$ cat src/rtl/load_store_unit.sv
// rtl/load_store_unit.sv - MEM-stage load/store unit with byte lanes, load extension and response timeout
// Issues data-memory requests, stalls until completion, and registers the load result for WB.
module load_store_unit #(
  parameter int TIMEOUT = 16
) (
  input  logic        i_clk,
  input  logic        i_rst_n,
  input  logic        i_MemRead,
  input  logic        i_MemWrite,
  input  logic [2:0]  i_funct3,
  input  logic [31:0] i_addr,
  input  logic [31:0] i_storeData,
  input  logic [4:0]  i_rd,
  output logic        o_dmem_req,
  output logic        o_dmem_we,
  output logic [31:0] o_dmem_addr,
  output logic [31:0] o_dmem_wdata,
  output logic [3:0]  o_dmem_wstrb,
  input  logic        i_dmem_ready,
  input  logic        i_dmem_rvalid,
  input  logic [31:0] i_dmem_rdata,
  output logic        o_stall,
  output logic        o_WB_loadValid,
  output logic [31:0] o_WB_loadValue,
  output logic [4:0]  o_WB_rd,
  output logic        o_fault
);

  typedef enum logic {IDLE, RESP} state_t;

  localparam int CW = (TIMEOUT > 1) ? $clog2(TIMEOUT) : 1;

  state_t        state_q, state_d;
  logic [CW-1:0] cnt_q, cnt_d;
  logic          load_valid_q, load_valid_d;
  logic [31:0]   load_value_q, load_value_d;
  logic [4:0]    rd_q, rd_d;
  logic          fault_q, fault_d;

  logic        op, bad, f3_illegal, misaligned, store_unsigned, timeout_hit;
  logic [31:0] shifted, extracted;

  assign op             = i_MemRead | i_MemWrite;
  assign f3_illegal     = (i_funct3 == 3'b011) | (i_funct3[2:1] == 2'b11);
  assign misaligned     = ((i_funct3[1:0] == 2'b10) & (i_addr[1:0] != 2'b00)) |
                          ((i_funct3[1:0] == 2'b01) & i_addr[0]);
  assign store_unsigned = i_MemWrite & i_funct3[2];
  assign bad            = f3_illegal | misaligned | store_unsigned;

  // A zero TIMEOUT disables the abort entirely.
  assign timeout_hit = (TIMEOUT != 0) && (32'(cnt_q) == 32'(TIMEOUT - 1));

  assign o_dmem_addr = {i_addr[31:2], 2'b00};
  assign o_dmem_we   = i_MemWrite;
  assign o_dmem_req  = i_rst_n & (state_q == IDLE) & op & ~bad;

  always_comb begin
    o_stall = 1'b0;
    if (i_rst_n) begin
      if (state_q == IDLE) begin
        o_stall = op & ~bad & (i_MemRead | ~i_dmem_ready);
      end else begin
        o_stall = ~i_dmem_rvalid & ~timeout_hit;
      end
    end
  end

  always_comb begin
    o_dmem_wstrb = 4'b0000;
    o_dmem_wdata = i_storeData;
    case (i_funct3[1:0])
      2'b00: begin
        o_dmem_wstrb = 4'b0001 << i_addr[1:0];
        o_dmem_wdata = {4{i_storeData[7:0]}};
      end
      2'b01: begin
        o_dmem_wstrb = i_addr[1] ? 4'b1100 : 4'b0011;
        o_dmem_wdata = {2{i_storeData[15:0]}};
      end
      default: o_dmem_wstrb = 4'b1111;
    endcase
    if (!i_MemWrite) o_dmem_wstrb = 4'b0000;
  end

  assign shifted = i_dmem_rdata >> {i_addr[1:0], 3'b000};

  always_comb begin
    extracted = i_dmem_rdata;
    case (i_funct3)
      3'b000:  extracted = {{24{shifted[7]}}, shifted[7:0]};
      3'b100:  extracted = {24'b0, shifted[7:0]};
      3'b001:  extracted = {{16{shifted[15]}}, shifted[15:0]};
      3'b101:  extracted = {16'b0, shifted[15:0]};
      default: extracted = i_dmem_rdata;
    endcase
  end

  always_comb begin
    state_d      = state_q;
    cnt_d        = cnt_q;
    load_valid_d = 1'b0;
    load_value_d = load_value_q;
    rd_d         = rd_q;
    fault_d      = 1'b0;
    if (state_q == IDLE) begin
      if (op && bad) begin
        fault_d = 1'b1;
      end else if (op && i_MemRead && i_dmem_ready) begin
        state_d = RESP;
        cnt_d   = '0;
      end
    end else begin
      // Data beats timeout when both arrive in the same cycle.
      if (i_dmem_rvalid) begin
        state_d      = IDLE;
        load_valid_d = 1'b1;
        load_value_d = extracted;
        rd_d         = i_rd;
      end else if (timeout_hit) begin
        state_d = IDLE;
        fault_d = 1'b1;
      end else begin
        cnt_d = cnt_q + 1'b1;
      end
    end
  end

  always_ff @(posedge i_clk or negedge i_rst_n) begin
    if (!i_rst_n) begin
      state_q      <= IDLE;
      cnt_q        <= '0;
      load_valid_q <= 1'b0;
      load_value_q <= '0;
      rd_q         <= '0;
      fault_q      <= 1'b0;
    end else begin
      state_q      <= state_d;
      cnt_q        <= cnt_d;
      load_valid_q <= load_valid_d;
      load_value_q <= load_value_d;
      rd_q         <= rd_d;
      fault_q      <= fault_d;
    end
  end

  assign o_WB_loadValid = load_valid_q;
  assign o_WB_loadValue = load_value_q;
  assign o_WB_rd        = rd_q;
  assign o_fault        = fault_q;

endmodule

$ cat config.mk
export PLATFORM = ihp-sg13g2
export DESIGN_NAME = load_store_unit
export DESIGN_NICKNAME = d
export VERILOG_FILES = /design/src/rtl/load_store_unit.sv
export SDC_FILE = /design/constraint.sdc
export NUM_CORES = 1
export LEC_CHECK = 0
export BUFFER_PORTS_ARGS = -buffer_cell sg13g2_buf_4
export CAP_MARGIN = 20
export CORE_AREA = 18 18 154 157
export CTS_BUF_LIST = sg13g2_buf_4
export CTS_CLUSTER_DIAMETER = 150
export CTS_CLUSTER_SIZE = 4
export DETAILED_ROUTE_END_ITERATION = 10
export DIE_AREA = 0 0 172 175
export GPL_ROUTABILITY_DRIVEN = 1
export PLACE_DENSITY = 0.57
export SETUP_SLACK_MARGIN = 0.05
export SYNTH_ARGS = -nofsm -noshare
export SYNTH_HDL_FRONTEND = slang
export SYNTH_SLANG_ARGS = --single-unit
export TNS_END_PERCENT = 10
$ cat constraint.sdc
create_clock -name i_clk -period 2.26 [get_ports i_clk]
set_input_delay 0.452 -clock i_clk [delete_from_list [all_inputs] [get_ports i_clk]]
set_output_delay 0.452 -clock i_clk [all_outputs]
set_load 0.01 [all_outputs]
==> results.txt, run 1 <==
The flow ran to the end, and the final reports show no timing, DRC or antenna violations. Measured against its own limit, the worst slew margin works out to 85.6%. CTS placed an instance of sg13g2_buf_4 at the clock tree root. The number of well taps is 0. For this run, design rule violations remaining after detail routing come to 0. The number of global-route vias before repair came out at 3231. The internal portion of total power came out at 2.05 mW. The synthesized design spends more area on one cell type than any other, namely sg13g2_dfrbpq_1. The count of nets left with antenna violations once routing finished came out at 0. For this run, the detailed router's first-pass iteration total came to 4. The final hold violation count is 0. Cells with a size suffix above 1 make up 34.0% of the layout. In this run, flip-flops and latches consume 57.1% of the power. The classification of the worst setup path is input port to output port.

Summed over all layers, the routed wires come to 16.1 mm. The area of the die came out at 30100 um^2. VDD sags by at most 3.64 mV. The floorplan row count is 36.

The mapped cell area came out at 5420 um^2. The critical path ends at o_stall. After synthesis, the mean cell area works out to 14.9 um^2. The number of filler instances in the final layout came out at 1144. The last weighted congestion value of the routability-driven placer came out at 0.603. The setup slack of the most critical reg-to-reg path is 980 ps. The level count of the clock H-tree came out at 3. The maximum single-stage delay on the critical path is 150 ps. The final-report max-slew violation count is 0.

After the first detailed-routing iteration, the DRC count stood at 145. After synthesis, flip-flops and latches occupy 39.8% of the total area. The shortest period the worst path allows came out at 1720 ps. The clock network accounts for 12.1% of the total power. Counting distinct cell types in the post-synthesis netlist gives 26. Based on the critical path, the design can be clocked at up to 581 MHz. The detailed-route wire length per cell is 31.7 um. The worst path required time came out at 1810 ps. The sequential cell area came out at 2160 um^2.

The vias after detailed routing is 3010. The worst setup margin came out at 540 ps. The synthesized instance count is 365. The clock latency on the worst-skew pair is 230 ps. The area fraction of the dominant cell type after synthesis is 39.8%. The count of buffers added by post-CTS timing repair for setup came out at 0.

In this run, post-CTS repair resized a total of 0 instances. Along the worst path, the maximum fanout reaches 8. At the pin with the least slew margin, the transition time is 360 ps. Entering global routing, the biggest net connects 9 pins.

The layout overhead on the synthesized area came out at 40.0%. The endpoint class of the critical path is an output port. The worst setup timing slack at the placement stage came out at 522 ps. Setup repair after global routing left no endpoint under its margin. The worst hold path belongs to the class flip-flop to flip-flop.

The signal on the critical path passes through buf_4 -> buf_2 -> a221oi_1 -> o21ai_1 -> o21ai_1 -> and2_1 -> buf_4. The number of warnings printed during yosys synthesis came out at 1. The die is 172 um wide. The end of the worst register-to-register path is o_WB_loadValue[16]$_DFFE_PN0P_. The sort of element at the start of the critical path is an input port.

Setup violations remaining at the end of the flow were counted as 0. The leakage power total is 734 nW. The critical path crosses 7 cells after its start point. The number of buffers created by CTS came out at 9. The die is 175 um tall. The I/O pin count came out at 220.

The area of the multi-input gates came out at 2590 um^2. The combinational power share is 30.8%. The count of maximum capacitance violations came out at 0.

The launching instance or port of the critical path is i_funct3[1]. The area of the core is 18400 um^2. The number of nets in the layout is 617. The critical path contains buffers and inverters numbering 3 combined. The ratio of routed vias to standard cells is 5.91. The count of buffers added on input and output ports is 157. Summed over all nets, the half-perimeter wirelength after detailed placement is 14.1 mm.

The total power divided by cell area came out at 351 nW/um^2. The net switching share of the total power is 23.0%. The total instance count after detailed placement is 496. TritonCTS built the clock tree. By area the synthesized netlist is led by sg13g2_dfrbpq_1 (40%), sg13g2_mux2_1 (14%), sg13g2_buf_1 (7.4%), sg13g2_o21ai_1 (6.0%), sg13g2_nand3_1 (5.5%). The total of hold buffers inserted after clock tree synthesis is 0.

Adding up every negative setup slack in the final design gives 0 ps. The number of antenna violations at the first check in global routing is 0. The final cell count without fillers is 509. The first global-routing pass estimated 23.8 mm of wire. The number of synthesized register bits is 44. Clock tree synthesis found a total of 44 sinks. The number of max-fanout violations in the final report is 0.

The starting density of the core is 29.4%. Clock skew on the completed layout was measured at 7.06 ps. The global-route usage over all layers is 7.14%.

The depth of the worst register-to-register path is 5. The portion of the clock cycle consumed by the worst path in the final layout came out at 76.1%. Summed over all layers, the global routing overflow is 0. The critical path arrival is 1270 ps. Clock-pin slew was measured on the worst setup and hold paths at 50 ps. Grouping stages by cell kind, the critical path spends the most delay in compound AO/OA/AOI/OAI gates. The post-layout total power came out at 2.67 mW. The total inserted antenna cells came out at 0. The startpoint of the lowest-slack register-to-register path is state_q$_DFF_PN0_. Counting instances, the worst hold path has a depth of 2. In this run the power spent charging and discharging nets is 614 uW.

The deepest clock path buffer count came out at 2. Among all stages on the critical path, the largest delay is contributed by sg13g2_o21ai_1. The final core utilization came out at 41.2%.
==> metal layers <==
layer / up-vias / routed length (um) / GRT usage (%)
Metal1: 1554 / - / -
Metal2: 1402 / 7780 / 16.1
Metal3: 52 / 8110 / 12.6
Metal4: 2 / 248 / 0.118
Metal5: - / 7 / 0
==> power by group through the flow <==
stage	Sequential [mW]	Combinational, mW	Clock, mW
after global routing	1.55	0.897	0.369
after detailed placement	1.54	0.838	0
after global placement	1.54	0.826	0
after CTS	1.53	0.838	0.333
after floorplan	1.56	0.294	0
final	1.52	0.821	0.323
==> synthesized netlist by cell type <==
library cell / n
sg13g2_a21o_1: 3
sg13g2_a21oi_1: 14
sg13g2_a21oi_2: 1
sg13g2_a221oi_1: 10
sg13g2_a22oi_1: 17
sg13g2_and2_1: 14
sg13g2_and3_1: 2
sg13g2_buf_1: 55
sg13g2_buf_2: 6
sg13g2_buf_8: 4
sg13g2_dfrbpq_1: 44
sg13g2_inv_1: 22
sg13g2_mux2_1: 41
sg13g2_mux4_1: 1
sg13g2_nand2_1: 30
sg13g2_nand2b_1: 6
sg13g2_nand3_1: 33
sg13g2_nand3b_1: 2
sg13g2_nor2_1: 9
sg13g2_nor2_2: 2
sg13g2_nor2b_1: 2
sg13g2_nor3_1: 7
sg13g2_nor4_2: 2
sg13g2_o21ai_1: 36
sg13g2_or3_1: 1
sg13g2_tielo: 1
==> metrics by stage <==
stage	cell area (um^2)	hold WS [ps]
2_1_floorplan	5430	299
3_3_place_gp	7440	295
3_5_place_dp	7440	296
4_1_cts	7590	311
5_1_grt	7590	331
6_report	7590	310
==> state kept, by name (all words and copies together), names as in the netlist <==
name            count
o_WB_loadValue     32
o_fault             1
cnt_q               4
o_WB_loadValid      1
o_WB_rd             5
state_q             1
==> worst min path at each step <==
stage | startpoint | endpoint | slack [ps]
2_1_floorplan | o_WB_loadValue[15]$_DFFE_PN0P_ | o_WB_loadValue[15]$_DFFE_PN0P_ | 300
3_5_place_dp | o_WB_loadValue[15]$_DFFE_PN0P_ | o_WB_loadValue[15]$_DFFE_PN0P_ | 300
3_3_place_gp | o_WB_loadValue[7]$_DFFE_PN0P_ | o_WB_loadValue[7]$_DFFE_PN0P_ | 290
5_1_grt | o_WB_loadValue[15]$_DFFE_PN0P_ | o_WB_loadValue[15]$_DFFE_PN0P_ | 330
6_report | o_WB_loadValue[15]$_DFFE_PN0P_ | o_WB_loadValue[15]$_DFFE_PN0P_ | 310
4_1_cts | o_WB_loadValue[15]$_DFFE_PN0P_ | o_WB_loadValue[15]$_DFFE_PN0P_ | 310
==> layout by cell type (no fill, tap or decap), types with 2 or more instances in the layout <==
cell type        synthesis  final
sg13g2_and2_1           14     14
sg13g2_nand2_1          30     30
sg13g2_nand3b_1          2      2
sg13g2_a22oi_1          17     17
sg13g2_nor2_2            2      2
sg13g2_nor4_2            2      2
sg13g2_and3_1            2      2
sg13g2_nor2b_1           2      2
sg13g2_nand2b_1          6      6
sg13g2_a21oi_1          14     14
sg13g2_inv_1            22     26
sg13g2_dfrbpq_1         44     44
sg13g2_buf_4             0    166
sg13g2_buf_2             6      2
sg13g2_o21ai_1          36     36
sg13g2_nand3_1          33     33
sg13g2_nor3_1            7      7
sg13g2_a21o_1            3      3
sg13g2_a221oi_1         10     10
sg13g2_mux2_1           41     41
sg13g2_nor2_1            9      9
sg13g2_buf_1            55     36
sg13g2_tielo             1      2
==> kinds of logic (layout without fill, tap and decap cells) <==
logic type,after synthesis,in the layout,share of synthesized area [%]
AND/OR/NAND/NOR,110,110,18.0
AO/OA/AOI/OAI,81,81,15.4
buffers and inverters,87,230,12.3
flip-flops,44,44,39.8
multiplexers,42,42,14.4
other,1,2,0.134
==> worst min-delay path, stage by stage, from the launching register on <==
cell,delay (ps)
sg13g2_dfrbpq_1,190
sg13g2_inv_1,40
sg13g2_a22oi_1,50
==> area by class of cell <==
| class | instances | share of cell area (%) |
|---|---|---|
| clock buffer | 9 | 1.72 |
| sequential | 44 | 28.4 |
| multi-input combinational | 233 | 34.1 |
| inverter | 22 | 1.58 |
| tie | 2 | 0.191 |
| clock inverter | 4 | 0.287 |
| timing repair buffer | 195 | 33.7 |
No activity file was read; power rests on OpenSTA's default activity.
==> inputs of run 2 (changes only) <==
==> constraint.sdc (replaced) <==
create_clock -name i_clk -period 1.7 [get_ports i_clk]
set_input_delay 0.34 -clock i_clk [delete_from_list [all_inputs] [get_ports i_clk]]
set_output_delay 0.34 -clock i_clk [all_outputs]
set_load 0.01 [all_outputs]
==> results.txt, run 2 (synthesis results as in run 1) <==
The maximum single-stage delay on the critical path is 200 ps. The number of well taps is 0. In this run the clock root is driven by a sg13g2_buf_4. The clock latency on the worst-skew pair is 230 ps. The largest fanout on the critical path came out at 8. The slowest stage of the critical path is the sg13g2_a221oi_1 cell. The I/O pin count is 220. The worst hold-check path type is input port to flip-flop. The die outline height is 175 um. The overall routed net length came out at 16.2 mm. The layout overhead on the synthesized area is 40.2%. The Metal4 usage in global routing came out at 0.0442%. STA puts the critical path data required time at 1360 ps. The beginning of the worst hold path is i_rd[3]. The kind of cell with the highest combined delay on the critical path is compound AO/OA/AOI/OAI gates.

The area of the core came out at 18400 um^2. Max-cap violations in this run came to 0. The initial detailed-routing violation count is 141.

The total inserted antenna cells is 0. The global-route usage over all layers is 7.17%. Counting instances, the worst hold path has a depth of 2. The final sum of negative setup slack came out at 0 ps. The first-pass GRT wire length is 23.8 mm. The area of the die came out at 30100 um^2. The level count of the clock H-tree is 3. The number of nets in the layout is 616. After detailed routing, the Metal4 layer carries 220 um of wire.

The depth of the worst register-to-register path came out at 6. Subtracting the final worst setup slack from the clock period gives 1430 ps. In the final layout, the share of cells above drive strength 1 is 34.6%.

The fmax is 700 MHz. In the global route stage, Metal3 resource usage came out at 12.5%. The last weighted congestion value of the routability-driven placer is 0.596. The startpoint of the lowest-slack register-to-register path is state_q$_DFF_PN0_. The final cell count without fillers is 508.

The number of antenna violations at the first check in global routing is 0. The final hold violation count is 0. The number of nets with antenna violations after routing is 0.

The worst vdd rail ir drop came out at 5.59 mV. The ratio of routed vias to standard cells came out at 5.82. The total global routing overflow is 0. The number of gates resized after CTS was 0. The starting density of the core is 29.4%. The count of port buffers added during placement is 157. The top cell types in the final layout, fill and taps aside, are sg13g2_buf_4 (166), sg13g2_dfrbpq_1 (44), sg13g2_mux2_1 (41). The worst clock skew came out at 5.44 ps. TritonCTS built the clock tree. The setup check on the worst reg-to-reg path leaves a slack of 510 ps.

The critical path contains buffers and inverters numbering 2 combined. The number of flip-flops under the largest register name came out at 32. The number of max-fanout violations in the final report came out at 0.

After detailed routing, the average wire length per cell comes to 31.9 um. The number of clock buffers added by TritonCTS is 9. The count of buffers added by post-CTS timing repair for setup is 0. The first detailed-routing pass took 4 iterations.

The routed length on Metal3 is 8.06 mm. STA classifies the critical path endpoint as an output port. Entering global routing, the biggest net connects 9 pins. The final core utilization is 41.3%. The end of the worst hold path is o_WB_rd[3]$_DFFE_PN0P_. The final-report max-slew violation count is 0. Summed over all nets, the half-perimeter wirelength after detailed placement is 14.2 mm. The final critical path takes up 84.0% of the cycle.

The number of global-route vias before repair is 3189. For this block, the via count after detailed routing is 2955. The leading cell type in the layout, fill and taps excluded is sg13g2_buf_4. For this run, design rule violations remaining after detail routing come to 0. For this design, the sink count on the clock tree is 44. The Metal2 demand-to-capacity share in global routing is 16.4%. The endpoint identified for the worst register-to-register timing path is o_WB_loadValue[28]$_DFFE_PN0P_. STA classifies the critical path startpoint as an input port. The layer flagged by global routing as most heavily used is Metal2. The floorplan row count came out at 36. The Metal2 layer wirelength in the final routing is 7.93 mm. Data on the critical path arrives at its endpoint at 1090 ps.

At the pin with the least slew margin, the transition time is 302 ps. The signal on the critical path passes through buf_4 -> a221oi_1 -> o21ai_1 -> o21ai_1 -> and2_1 -> buf_4. The critical path in this run is classified as input port to output port. The max-slew headroom at the worst pin came out at 87.9%. The leakage power total is 728 nW. The number of endpoints failing setup at the final stage came out at 0. The overall die width came out at 172 um. The flow ran to the end, and the final reports show no timing, DRC or antenna violations.

The total power divided by cell area is 468 nW/um^2. The deepest clock path buffer count is 2. The total of hold buffers inserted after clock tree synthesis is 0.

The total instance count after detailed placement came out at 495. The clock slew at the register clock pins of the worst setup and hold paths is 40 ps. Setup repair after global routing left no endpoint under its margin.
run 2: cell count changes in the layout (fill, tap and decap cells not counted), sizes merged:
cell,change
buf,-1
run 2: worst max-delay path by stage:
stage,depth (start not counted),start,slack (ps),to
floorplan,4,i_funct3[1],370,o_dmem_wdata[21]
global placement,7,i_funct3[0],260,o_WB_loadValue[17]$_DFFE_PN0P_
CTS,6,i_funct3[0],280,o_stall
finish,6,i_funct3[0],270,o_stall
global route,6,i_funct3[0],230,o_dmem_wdata[26]
detailed placement,7,i_addr[0],240,o_WB_loadValue[20]$_DFFE_PN0P_
run 2: layout make-up:
class	count	area [um^2]
timing repair buffer	194	2570
multi-input combinational	233	2590
tie	2	14.5
clock inverter	4	21.8
fill	1176	10800
inverter	22	120
sequential	44	2160
clock buffer	9	131
run 2: per-layer routing:
layer   up-vias  part of all wire, %
Metal5        -                    0
Metal4        0                  1.4
Metal3       50                   50
Metal2     1348                   49
Metal1     1557                    -
run 2: report_power, final:
part           switching [mW]  internal, mW
logic                   0.441         0.650
registers               0.152          1.88
clock network           0.237         0.202
run 2: metrics by stage:
step                hold WS, ps  instance area [um^2]  power (mW)  setup slack (ps)
floorplan                   299                  5430        2.46               372
global placement            298                  7450        3.15               259
detailed placement          299                  7450        3.17               241
CTS                         290                  7610        3.61               275
global route                281                  7610        3.75               228
finish                      303                  7610        3.56               272
